$ cat src/rtl/alu_arbiter.sv
// alu_arbiter
// Shares one combinational ALU8 between two requesters. A request is
// accepted in IDLE and its operands are registered onto the alu_* outputs.
// They are held for SETTLE_CYCLES cycles, and then alu_out is captured into
// resp_data. The result is returned with the owning requester id.
//
// Handshake semantics (all three channels): a transfer happens on the rising
// edge where valid && ready are both high. A source may change or drop valid
// at any time; nothing is sampled outside the transfer edge.
//
// Parameters:
//   SETTLE_CYCLES  cycles the alu_* inputs are held before capture (1..15)
// Ports:
//   clk, rst                    clock, synchronous active-high reset
//   r0_* / r1_*                 requester channels: valid/ready, a, b, select, cin, bin
//   resp_valid/resp_ready       response channel, with resp_id and resp_data
//   alu_a/alu_b/alu_select/
//   alu_cin/alu_bin             registered operands driven to ALU8
//   alu_out                     ALU8 result (combinational from alu_*)
//   busy                        high whenever the FSM is not IDLE
//   state_dbg                   current FSM state, for checkers
module alu_arbiter #(
  parameter int SETTLE_CYCLES = 1
) (
  input  logic       clk,
  input  logic       rst,
  input  logic       r0_valid,
  output logic       r0_ready,
  input  logic [7:0] r0_a,
  input  logic [7:0] r0_b,
  input  logic [3:0] r0_select,
  input  logic       r0_cin,
  input  logic       r0_bin,
  input  logic       r1_valid,
  output logic       r1_ready,
  input  logic [7:0] r1_a,
  input  logic [7:0] r1_b,
  input  logic [3:0] r1_select,
  input  logic       r1_cin,
  input  logic       r1_bin,
  output logic       resp_valid,
  input  logic       resp_ready,
  output logic       resp_id,
  output logic [7:0] resp_data,
  output logic [7:0] alu_a,
  output logic [7:0] alu_b,
  output logic [3:0] alu_select,
  output logic       alu_cin,
  output logic       alu_bin,
  input  logic [7:0] alu_out,
  output logic       busy,
  output logic [1:0] state_dbg
);

  typedef enum logic [1:0] {
    IDLE   = 2'd0,
    SETTLE = 2'd1,
    RESP   = 2'd2
  } state_t;

  localparam logic [3:0] SETTLE_LOAD = 4'(SETTLE_CYCLES);

  state_t     state;
  logic       last_grant;
  logic [3:0] cnt;
  logic       grant;
  logic       accept;

  // Lone requester wins; on contention the one not granted last wins.
  always_comb begin
    grant = r1_valid;
    if (r0_valid && r1_valid) grant = ~last_grant;
  end

  // Gated by rst so no ready is offered while reset is held.
  assign r0_ready = !rst && (state == IDLE) && !grant && r0_valid;
  assign r1_ready = !rst && (state == IDLE) && grant && r1_valid;
  assign accept   = r0_ready || r1_ready;

  assign resp_valid = (state == RESP);
  assign busy       = (state != IDLE);
  assign state_dbg  = state;

  always_ff @(posedge clk) begin
    if (rst) begin
      state      <= IDLE;
      last_grant <= 1'b1;
      cnt        <= 4'd0;
      resp_id    <= 1'b0;
      resp_data  <= 8'd0;
      alu_a      <= 8'd0;
      alu_b      <= 8'd0;
      alu_select <= 4'd0;
      alu_cin    <= 1'b0;
      alu_bin    <= 1'b0;
    end else begin
      case (state)
        IDLE: begin
          if (accept) begin
            if (grant) begin
              alu_a      <= r1_a;
              alu_b      <= r1_b;
              alu_select <= r1_select;
              alu_cin    <= r1_cin;
              alu_bin    <= r1_bin;
            end else begin
              alu_a      <= r0_a;
              alu_b      <= r0_b;
              alu_select <= r0_select;
              alu_cin    <= r0_cin;
              alu_bin    <= r0_bin;
            end
            resp_id    <= grant;
            last_grant <= grant;
            cnt        <= SETTLE_LOAD;
            state      <= SETTLE;
          end
        end
        SETTLE: begin
          // cnt==1 marks the last settle cycle: capture on its closing edge.
          if (cnt == 4'd1) begin
            resp_data <= alu_out;
            cnt       <= 4'd0;
            state     <= RESP;
          end else begin
            cnt <= cnt - 4'd1;
          end
        end
        RESP: begin
          if (resp_ready) state <= IDLE;
        end
        default: state <= IDLE;
      endcase
    end
  end

endmodule
$ cat config.mk
export PLATFORM = asap7
export DESIGN_NAME = alu_arbiter
export DESIGN_NICKNAME = d
export VERILOG_FILES = /design/src/rtl/alu_arbiter.sv
export SDC_FILE = /design/constraint.sdc
export NUM_CORES = 1
export LEC_CHECK = 0
export BUFFER_PORTS_ARGS = -buffer_cell BUFx2_ASAP7_75t_R
export CORE_UTILIZATION = 35
export CORNER = BC
export DETAILED_ROUTE_END_ITERATION = 10
export GPL_TIMING_DRIVEN = 0
export MAX_ROUTING_LAYER = M5
export PLACE_DENSITY = 0.72
export SLEW_MARGIN = 10
export SYNTH_ARGS = -nofsm -noshare
export SYNTH_HDL_FRONTEND = slang
export SYNTH_SLANG_ARGS = --single-unit
$ cat constraint.sdc
# times in ps, capacitances in fF
create_clock -name clk -period 190 [get_ports clk]
set_input_delay 19 -clock clk [delete_from_list [all_inputs] [get_ports clk]]
set_output_delay 19 -clock clk [all_outputs]
set_load 10 [all_outputs]
==> qor.txt, run 1 <==
Clock Latency Late Sink: 39 ps
Max stage delay on crit path: 53 ps
Net switching power: 307.3 µW
Dpl ws: 0.2192 ps
Detailed-routed wire length on M3: 287 µm
Routability cong.: 0.5728
M4 WL post-DR: 50 µm
Final min period: 185.5 ps
Cells after Synth: 233
Reg2reg start: state_dbg[1]
Synth unique cells: 24
Skew final: 3.382 ps
DIE AREA: 119.5 µm²
Syn Area/Cell: 0.1199 µm²
Wire per inst: 1.650 µm
Die Y: 10.93 µm
R2r setup slk: 5 ps
CTS Root Cell: BUFx2
P_int: 528.6 µW
Final setup violation count: 0
Share of layout cells above drive strength 1: 55.91%
Top post-synthesis cells by area: DFFHQNx1 (40%), OA211x2 (14%), NAND2x1 (11%)
Ys async rst share: 0%
Placed insts: 389
Clock-pin slew on the worst setup and hold paths: 24 ps
Lkg Pwr: 24.19 nW
Highest clock rate: 5392 MHz
Final #Nets: 405
Crit path cell chain: AND2x4, INVx4, OR3x1, BUFx6f, BUFx4f, NAND2x1, OA211x2
Io pins: 94
# fillers: 457
IR drop worst, VDD: 0.004181 V
Maximum root-to-sink buffer count: 2
WHS: 5.195 ps
CTS buffer count: 5
Hold depth: 4
Critical-path top delay cell: DFFHQNx2
Port buffer count: 92
First-pass GRT wire length: 1057 µm
Final WL: 678 µm
Yosys warns: 1
Number of synthesized register bits: 38
Final instance area: 38.64 µm²
Core area: 76.52 µm²
Kind of cell adding the most delay to the critical path: simple AND/OR/NAND/NOR gates
Setup TNS Final: 0 ps
Post-Syn Area: 27.94 µm²
HPWL after DPL: 516.3 µm
Crit path max fanout: 10
Detail Route Antenna Nets: 0
Register Area: 11.11 µm²
Area growth syn-to-layout: 38.31%
Status: complete, no violations
Commonest cells in the netlist: DFFHQNx1 (38), INVx1 (38), NAND2x1 (35), OA211x2 (33)
Htree depth: 2
Initial core utilization: 36.51%
PD cells: 21630 mW/mm²
Clock power frac: 17.4%
Syn Nets: 290
Synth area leader: DFFHQNx1
FF-to-FF path depth: 7
Routed length on M2: 274 µm
Detailed-route via count: 2419
Slack of the critical path: 4.545 ps
Area taken by multi-input logic gates: 13.78 µm²
Worst setup EP type: flip-flop
Pin count of the biggest net entering global routing: 15
Sw frac: 36.76%
Slew Limit Headroom: 88.65%
Fin crit share: 97.61%
Vias in the first global route: 2263
RSZ-0062 raised after global routing: false
Worst R2R End: alu_bin
Die width: 10.93 µm
WP buf/inv: 3
DRT iter0 DRCs: 54
Slew Limit Fails: 0
Min-delay worst type: in -> reg
DR vias/cell: 5.886
Gate power share: 38.8%
Hold path startpoint: r0_valid
CTS tree: done
Worst Hold End: resp_id
Sequential fraction of design power: 43.7%
CTS sink cnt: 38
Critical path launch point type: flip-flop
Router iterations before antenna repair: 2
Crit path kind: reg -> reg
Remaining DRCs: 0
Worst slew pin tran: 36.33 ps
# rows: 32
Finished Layout Cells: 411
Gr ovfl total: 0
N_diodes: 0
Max cap viols: 0
Sequential area share after synthesis: 39.67%
Critical Path RT: 221 ps
Total global-route track usage: 8.940%
Crit path arrival time: 217 ps
Top-area cell type share of the netlist area: 39.67%
Main synth FF type: DFFHQNx1
Placed cell area: 36.61 µm²
DR top layer: M5
Final hold violations: 0
## metal layers
metal,up-vias,track usage (%)
M7,-,-
M1,990,-
M3,162,12.13
M2,1202,15.19
M4,65,2.094
M5,0,4.555
M6,0,-
## kinds of logic after synthesis
| group | count (synthesis) | share of synthesized area [%] |
|---|---|---|
| and+or+nand+nor | 74 | 23.80 |
| AOI/OAI and AO/OA | 66 | 25.52 |
| DFF | 38 | 39.67 |
| buffers and inverters | 55 | 11.01 |
## stage by stage
step / total power [mW] / utilization, %
detailed placement: 0.6886 / 47.85
finish: 0.8359 / 50.50
CTS: 0.8324 / 49.60
floorplan: 0.6169 / -
global route: 0.8593 / 50.50
global placement: 0.6873 / 47.85
## worst max-delay path by stage
stage,from,to,slack (ps),depth (start not counted)
final,state_dbg[1],alu_bin,5,7
after global routing,state_dbg[1],alu_bin,0.5,7
after CTS,last_grant,r0_ready,0.8,4
after detailed placement,state_dbg[1],resp_data[7],0.2,6
after global placement,state_dbg[1],resp_data[7],0.04,6
after floorplan,state_dbg[1],resp_data[7],-1,6
## repair_timing
| item | in CTS | in global routing |
|---|---|---|
| gates resized for setup | 2 | 5 |
| hold endpoints to repair | 12 | 0 |
| hold buffers | 10 | 0 |
| setup buffers | 2 | 5 |
| pin swaps | 2 | 2 |
| setup endpoints to repair | 2 | 18 |
## layout make-up
| cell class | instances | area share [%] |
|---|---|---|
| Multi-Input combinational cell | 140 | 35.66 |
| Sequential cell | 38 | 28.75 |
| Timing Repair Buffer | 109 | 21.02 |
| Tap cell | 64 | 4.830 |
| Inverter | 40 | 4.717 |
| Buffer | 14 | 3.774 |
| Clock buffer | 6 | 1.245 |
## flip-flops by register name, summed over array words and instances (netlist names)
| register | flops |
|---|---|
| last_grant | 1 |
| alu_bin | 1 |
| resp_data | 8 |
| cnt | 4 |
| resp_id | 1 |
| alu_b | 8 |
| state_dbg | 2 |
| alu_select | 4 |
| alu_cin | 1 |
| alu_a | 8 |
## worst min-delay path, cell delays in order
cell     delay [ps]
BUFx2            13
NAND2x1           9
AOI22x1           9
NOR2x1            6
## power groups by stage
| stage | registers (mW) | clock network, mW | logic (mW) |
|---|---|---|---|
| after floorplan | 0.375 | 0 | 0.242 |
| after global placement | 0.377 | 0 | 0.310 |
| after detailed placement | 0.377 | 0 | 0.311 |
| after CTS | 0.366 | 0.149 | 0.318 |
| final | 0.365 | 0.146 | 0.325 |
| after global routing | 0.367 | 0.155 | 0.337 |
## cell usage in the layout (no fill, tap or decap), drive strengths merged
cell    netlist  final
OA211        33     33
AO21         23     23
AND3          4      4
NAND2        36     36
AND4          2      2
AOI22         1      1
OR5           1      1
OAI21         2      2
OR3           4      4
BUF          15    129
DFFHQN       38     38
AOI221        1      1
AO221         1      1
AND2         24     24
NOR2          3      3
OA21          3      3
INV          40     40
AOI21         2      2
Power figures use the tool's default switching activity.
==> inputs of run 2 (changes only) <==
--- a/config.mk
+++ b/config.mk
@@ -11,7 +11,7 @@
 export DETAILED_ROUTE_END_ITERATION = 10
 export GPL_TIMING_DRIVEN = 0
 export MAX_ROUTING_LAYER = M5
-export PLACE_DENSITY = 0.72
+export PLACE_DENSITY = 0.64
 export SLEW_MARGIN = 10
 export SYNTH_ARGS = -nofsm -noshare
 export SYNTH_HDL_FRONTEND = slang
==> run 2 against run 1 <==
Cell area grew 0.34%. Global-route usage grew 0.18 points. Clock-buffer cell count grew 2.
==> qor.txt, run 2 (synthesized netlist as in run 1, its figures left out) <==
Status: complete, no violations
GR peak layer: M2
WP buf/inv: 3
Port buffer count: 92
Gr ovfl total: 0
Clock-pin slew on the worst setup and hold paths: 27 ps
Routability cong.: 0.5434
Final instance area: 38.77 µm²
Die Y: 10.93 µm
Final min period: 185.9 ps
Detailed-route via count: 2342
Pin count of the biggest net entering global routing: 15
Highest clock rate: 5379 MHz
Share of layout cells above drive strength 1: 56.03%
Vias in the first global route: 2395
Max stage delay on crit path: 55 ps
Final hold violations: 0
Maximum root-to-sink buffer count: 2
DR vias/cell: 5.684
Slew Limit Headroom: 83.08%
# rows: 32
Critical-path top delay cell: DFFHQNx2
Critical path launch point type: flip-flop
Skew final: 3.307 ps
Initial core utilization: 36.51%
Detail Route Antenna Nets: 0
Crit path cell chain: AND2x4, INVx4, OR3x1, BUFx6f, BUFx6f, NAND2x2, OA211x2
Final #Nets: 404
IR drop worst, VDD: 0.005172 V
Worst slew pin tran: 54.16 ps
Crit path kind: reg -> reg
Total global-route track usage: 9.122%
WHS: 2.842 ps
PD cells: 22710 mW/mm²
Kind of cell adding the most delay to the critical path: simple AND/OR/NAND/NOR gates
Worst setup EP type: flip-flop
CTS buffer count: 5
Detailed-routed wire length on M3: 301 µm
Most frequent cells in the layout: BUFx2 (115), INVx1 (38), DFFHQNx1 (36)
DRT iter0 DRCs: 42
Fin crit share: 97.85%
Routed length on M2: 270 µm
HPWL after DPL: 512.4 µm
Lkg Pwr: 24.23 nW
Max cap viols: 0
Router iterations before antenna repair: 4
Final setup violation count: 0
Crit path max fanout: 10
Slew Limit Fails: 0
Clock Latency Late Sink: 39 ps
Critical Path RT: 224 ps
Io pins: 94
Setup TNS Final: 0 ps
N_diodes: 0
GR Util M4: 1.728%
M4 WL post-DR: 44 µm
First-pass GRT wire length: 1083 µm
Biggest registers after layout: alu_a: 8 flops, alu_b: 8 flops, resp_data: 8 flops
Crit path arrival time: 220 ps
Most common cell after layout, fill and taps aside: BUFx2
Min-delay worst type: in -> reg
Grt M2 use: 15.21%
GRT M3 Usage: 13.30%
Die width: 10.93 µm
DIE AREA: 119.5 µm²
Final WL: 673 µm
Core area: 76.52 µm²
Area growth syn-to-layout: 38.78%
Placed cell area: 36.61 µm²
Wire per inst: 1.633 µm
CTS sink cnt: 38
CP most frequent cell: BUFx6f
Remaining DRCs: 0
CTS tree: done
CTS Root Cell: BUFx2
Htree depth: 2
run 2: through the flow:
step                      worst slack (ps)  instances  power [mW]  util (%)
after floorplan                     -1.431        233      0.6169         -
after global placement             -0.8231        389      0.6885     47.85
after detailed placement           -0.6884        389      0.6890     47.85
after CTS                            1.603        409      0.8825     50.19
after global routing               -0.1820        412      0.9063     50.67
final                                4.094        412      0.8805     50.67
run 2: repair_timing:
| action | CTS | global route |
|---|---|---|
| pin swaps | 2 | 1 |
| endpoints found under the setup margin | 2 | 21 |
| hold buffers | 10 | 0 |
| setup buffers | 3 | 4 |
| resized for setup | 3 | 4 |
| hold endpoints to repair | 12 | 0 |
run 2: path summary, 6_finish.rpt:
kind                start      end  slack, ps  cells after the start
max reg2reg  state_dbg[1]   cnt[0]          4                      7
max          state_dbg[1]   cnt[0]          4                      7
min reg2reg       resp_id  resp_id         48                      3
min              r0_valid  resp_id          3                      4
run 2: routing by layer:
layer | share of wire [%] | vias to the layer above
M2 | 40 | 1152
M3 | 45 | 134
M6 | 0 | 0
M4 | 6.5 | 66
M1 | - | 990
M7 | 0 | -
M5 | 8.5 | 0
run 2: layout make-up:
class | count | area [µm²]
Buffer | 13 | 1.283
Clock buffer | 8 | 0.7873
Fill cell | 466 | 37.75
Inverter | 40 | 1.823
Multi-Input combinational cell | 140 | 13.78
Sequential cell | 38 | 11.11
Tap cell | 64 | 1.866
Timing Repair Buffer | 109 | 8.121
run 2: tightest hold or removal path: stages:
cell,delay (ps)
BUFx2,13
NAND2x1,8
AOI22x1,8
NOR2x1,6
run 2: where the power goes:
group | leakage (nW) | internal [mW] | switching, mW | total (mW)
logic | 17.4 | 0.138 | 0.186 | 0.324
clock network | 0.576 | 0.0903 | 0.100 | 0.191
registers | 6.23 | 0.342 | 0.0237 | 0.366
total | 24.2 | 0.570 | 0.310 | 0.881
==> inputs of run 3 (changes only) <==
--- a/config.mk
+++ b/config.mk
@@ -11,7 +11,6 @@
 export DETAILED_ROUTE_END_ITERATION = 10
 export GPL_TIMING_DRIVEN = 0
 export MAX_ROUTING_LAYER = M5
-export PLACE_DENSITY = 0.64
 export SLEW_MARGIN = 10
 export SYNTH_ARGS = -nofsm -noshare
 export SYNTH_HDL_FRONTEND = slang
==> run 3 against run 2 <==
Combinational power is essentially flat. Die area is the same. Critical path depth is the same. Sequential share of layout area shrank 0.054 points. Sequential cell count is the same. Highest routed layer unchanged. Global-route usage is essentially flat. Utilization grew 0.095 points. Clock skew grew 0.77 ps. Register-to-register slack is essentially flat. Setup slack gained 0.68 ps. Maximum frequency grew 0.37%. Clock power is essentially flat.
==> qor.txt, run 3 (synthesized netlist as in run 1, its figures left out) <==
Status: complete, no violations
Htree depth: 2
Worst setup EP type: flip-flop
Slew Limit Fails: 0
Final core occ: 50.76%
Skew final: 4.077 ps
Placed insts: 389
Remaining DRCs: 0
Die width: 10.93 µm
Routability cong.: 0.5435
Final instance area: 38.84 µm²
Share of layout cells above drive strength 1: 55.91%
Port buffer count: 92
Crit path arrival time: 220 ps
Die Y: 10.93 µm
M4 WL post-DR: 45 µm
Wire per inst: 1.623 µm
CTS sink cnt: 38
HPWL after DPL: 507 µm
R2r setup slk: 5 ps
First-pass GRT wire length: 1075 µm
Total power: 881.7 µW
IR drop worst, VDD: 0.004187 V
Max stage delay on crit path: 55 ps
Min-delay worst type: in -> reg
Final setup violation count: 0
CTS buffer count: 5
Router iterations before antenna repair: 3
Final hold violations: 0
Dpl ws: 0.003691 ps
DR vias/cell: 5.730
Detail Route Antenna Nets: 0
Critical path launch point type: flip-flop
PD cells: 22700 mW/mm²
WHS: 2.436 ps
DIE AREA: 119.5 µm²
CTS tree: done
Finished Layout Cells: 411
Worst slew pin tran: 54.73 ps
Final min period: 185.2 ps
Detailed-route via count: 2355
Routed length on M2: 280 µm
Critical-path top delay cell: DFFHQNx2
Fin crit share: 97.49%
N_diodes: 0
Final #Nets: 403
DRT iter0 DRCs: 44
Clock Latency Late Sink: 39 ps
Most common cell after layout, fill and taps aside: BUFx2
Vias in the first global route: 2362
Max cap viols: 0
Core area: 76.52 µm²
Crit path cell chain: AND2x4, INVx4, OR3x1, BUFx6f, BUFx12f, NAND2x2, OA211x2
Setup TNS Final: 0 ps
Pin count of the biggest net entering global routing: 15
Final WL: 667 µm
Critical Path RT: 225 ps
Most frequent cells in the layout: BUFx2 (114), INVx1 (38), DFFHQNx1 (36)
Detailed-routed wire length on M3: 287 µm
Area growth syn-to-layout: 39.04%
Initial core utilization: 36.51%
Maximum root-to-sink buffer count: 2
CTS Root Cell: BUFx2
Crit path kind: reg -> reg
Gr ovfl total: 0
Slew Limit Headroom: 82.90%
WP buf/inv: 3
Slack of the critical path: 4.775 ps
Placed cell area: 36.61 µm²
Highest clock rate: 5399 MHz
Total global-route track usage: 9.072%
Biggest registers after layout: alu_a: 8 flops, alu_b: 8 flops, resp_data: 8 flops
Crit path max fanout: 10
Io pins: 94
Lkg Pwr: 24.38 nW
Kind of cell adding the most delay to the critical path: simple AND/OR/NAND/NOR gates
# rows: 32
Clock-pin slew on the worst setup and hold paths: 28 ps
## run 3: cell types whose count changed in the layout (fill, tap and decap cells not counted)
cell     before  now
BUFx4f        2    1
BUFx12f       0    1
BUFx2       115  114
## run 3: area by class of cell
type / instances / area (µm²)
Fill cell: 454 / 37.67
Multi-Input combinational cell: 140 / 13.78
Sequential cell: 38 / 11.11
Timing Repair Buffer: 108 / 8.048
Tap cell: 64 / 1.866
Inverter: 40 / 1.823
Buffer: 13 / 1.429
Clock buffer: 8 / 0.7873
## run 3: final timing paths
path	start	to	cells past startpoint
max	state_dbg[1]	cnt[0]	7
min	r0_valid	resp_id	4
min reg2reg	resp_id	resp_id	3
max reg2reg	state_dbg[1]	cnt[0]	7
## run 3: what timing repair did
item | CTS | global route
hold endpoints to repair | 12 | 0
pin swaps | 2 | 1
cloned | 0 | 0
hold buffers | 10 | 0
setup endpoints to repair | 2 | 21
gates resized for setup | 3 | 7
setup buffers | 2 | 4
## run 3: power by group
part / total [mW] / switching (mW) / internal (mW)
Sequential: 0.365 / 0.0236 / 0.342
Combinational: 0.324 / 0.186 / 0.138
Clock: 0.192 / 0.102 / 0.0903
Total: 0.882 / 0.311 / 0.571
## run 3: metal layers
layer / track usage, % / part of all wire (%) / vias to the layer above
M1: - / - / 988
M3: 12.59 / 43 / 145
M7: - / 0 / -
M6: - / 0 / 0
M2: 15.93 / 42 / 1159
M4: 1.728 / 6.7 / 63
M5: 4.106 / 8.1 / 0
## run 3: tightest hold or removal path: cells and delay by family
| family | cells | cell delay, ps |
|---|---|---|
| compound gates | 1 | 9 |
| buf+inv | 1 | 13 |
| simple gates | 2 | 15 |
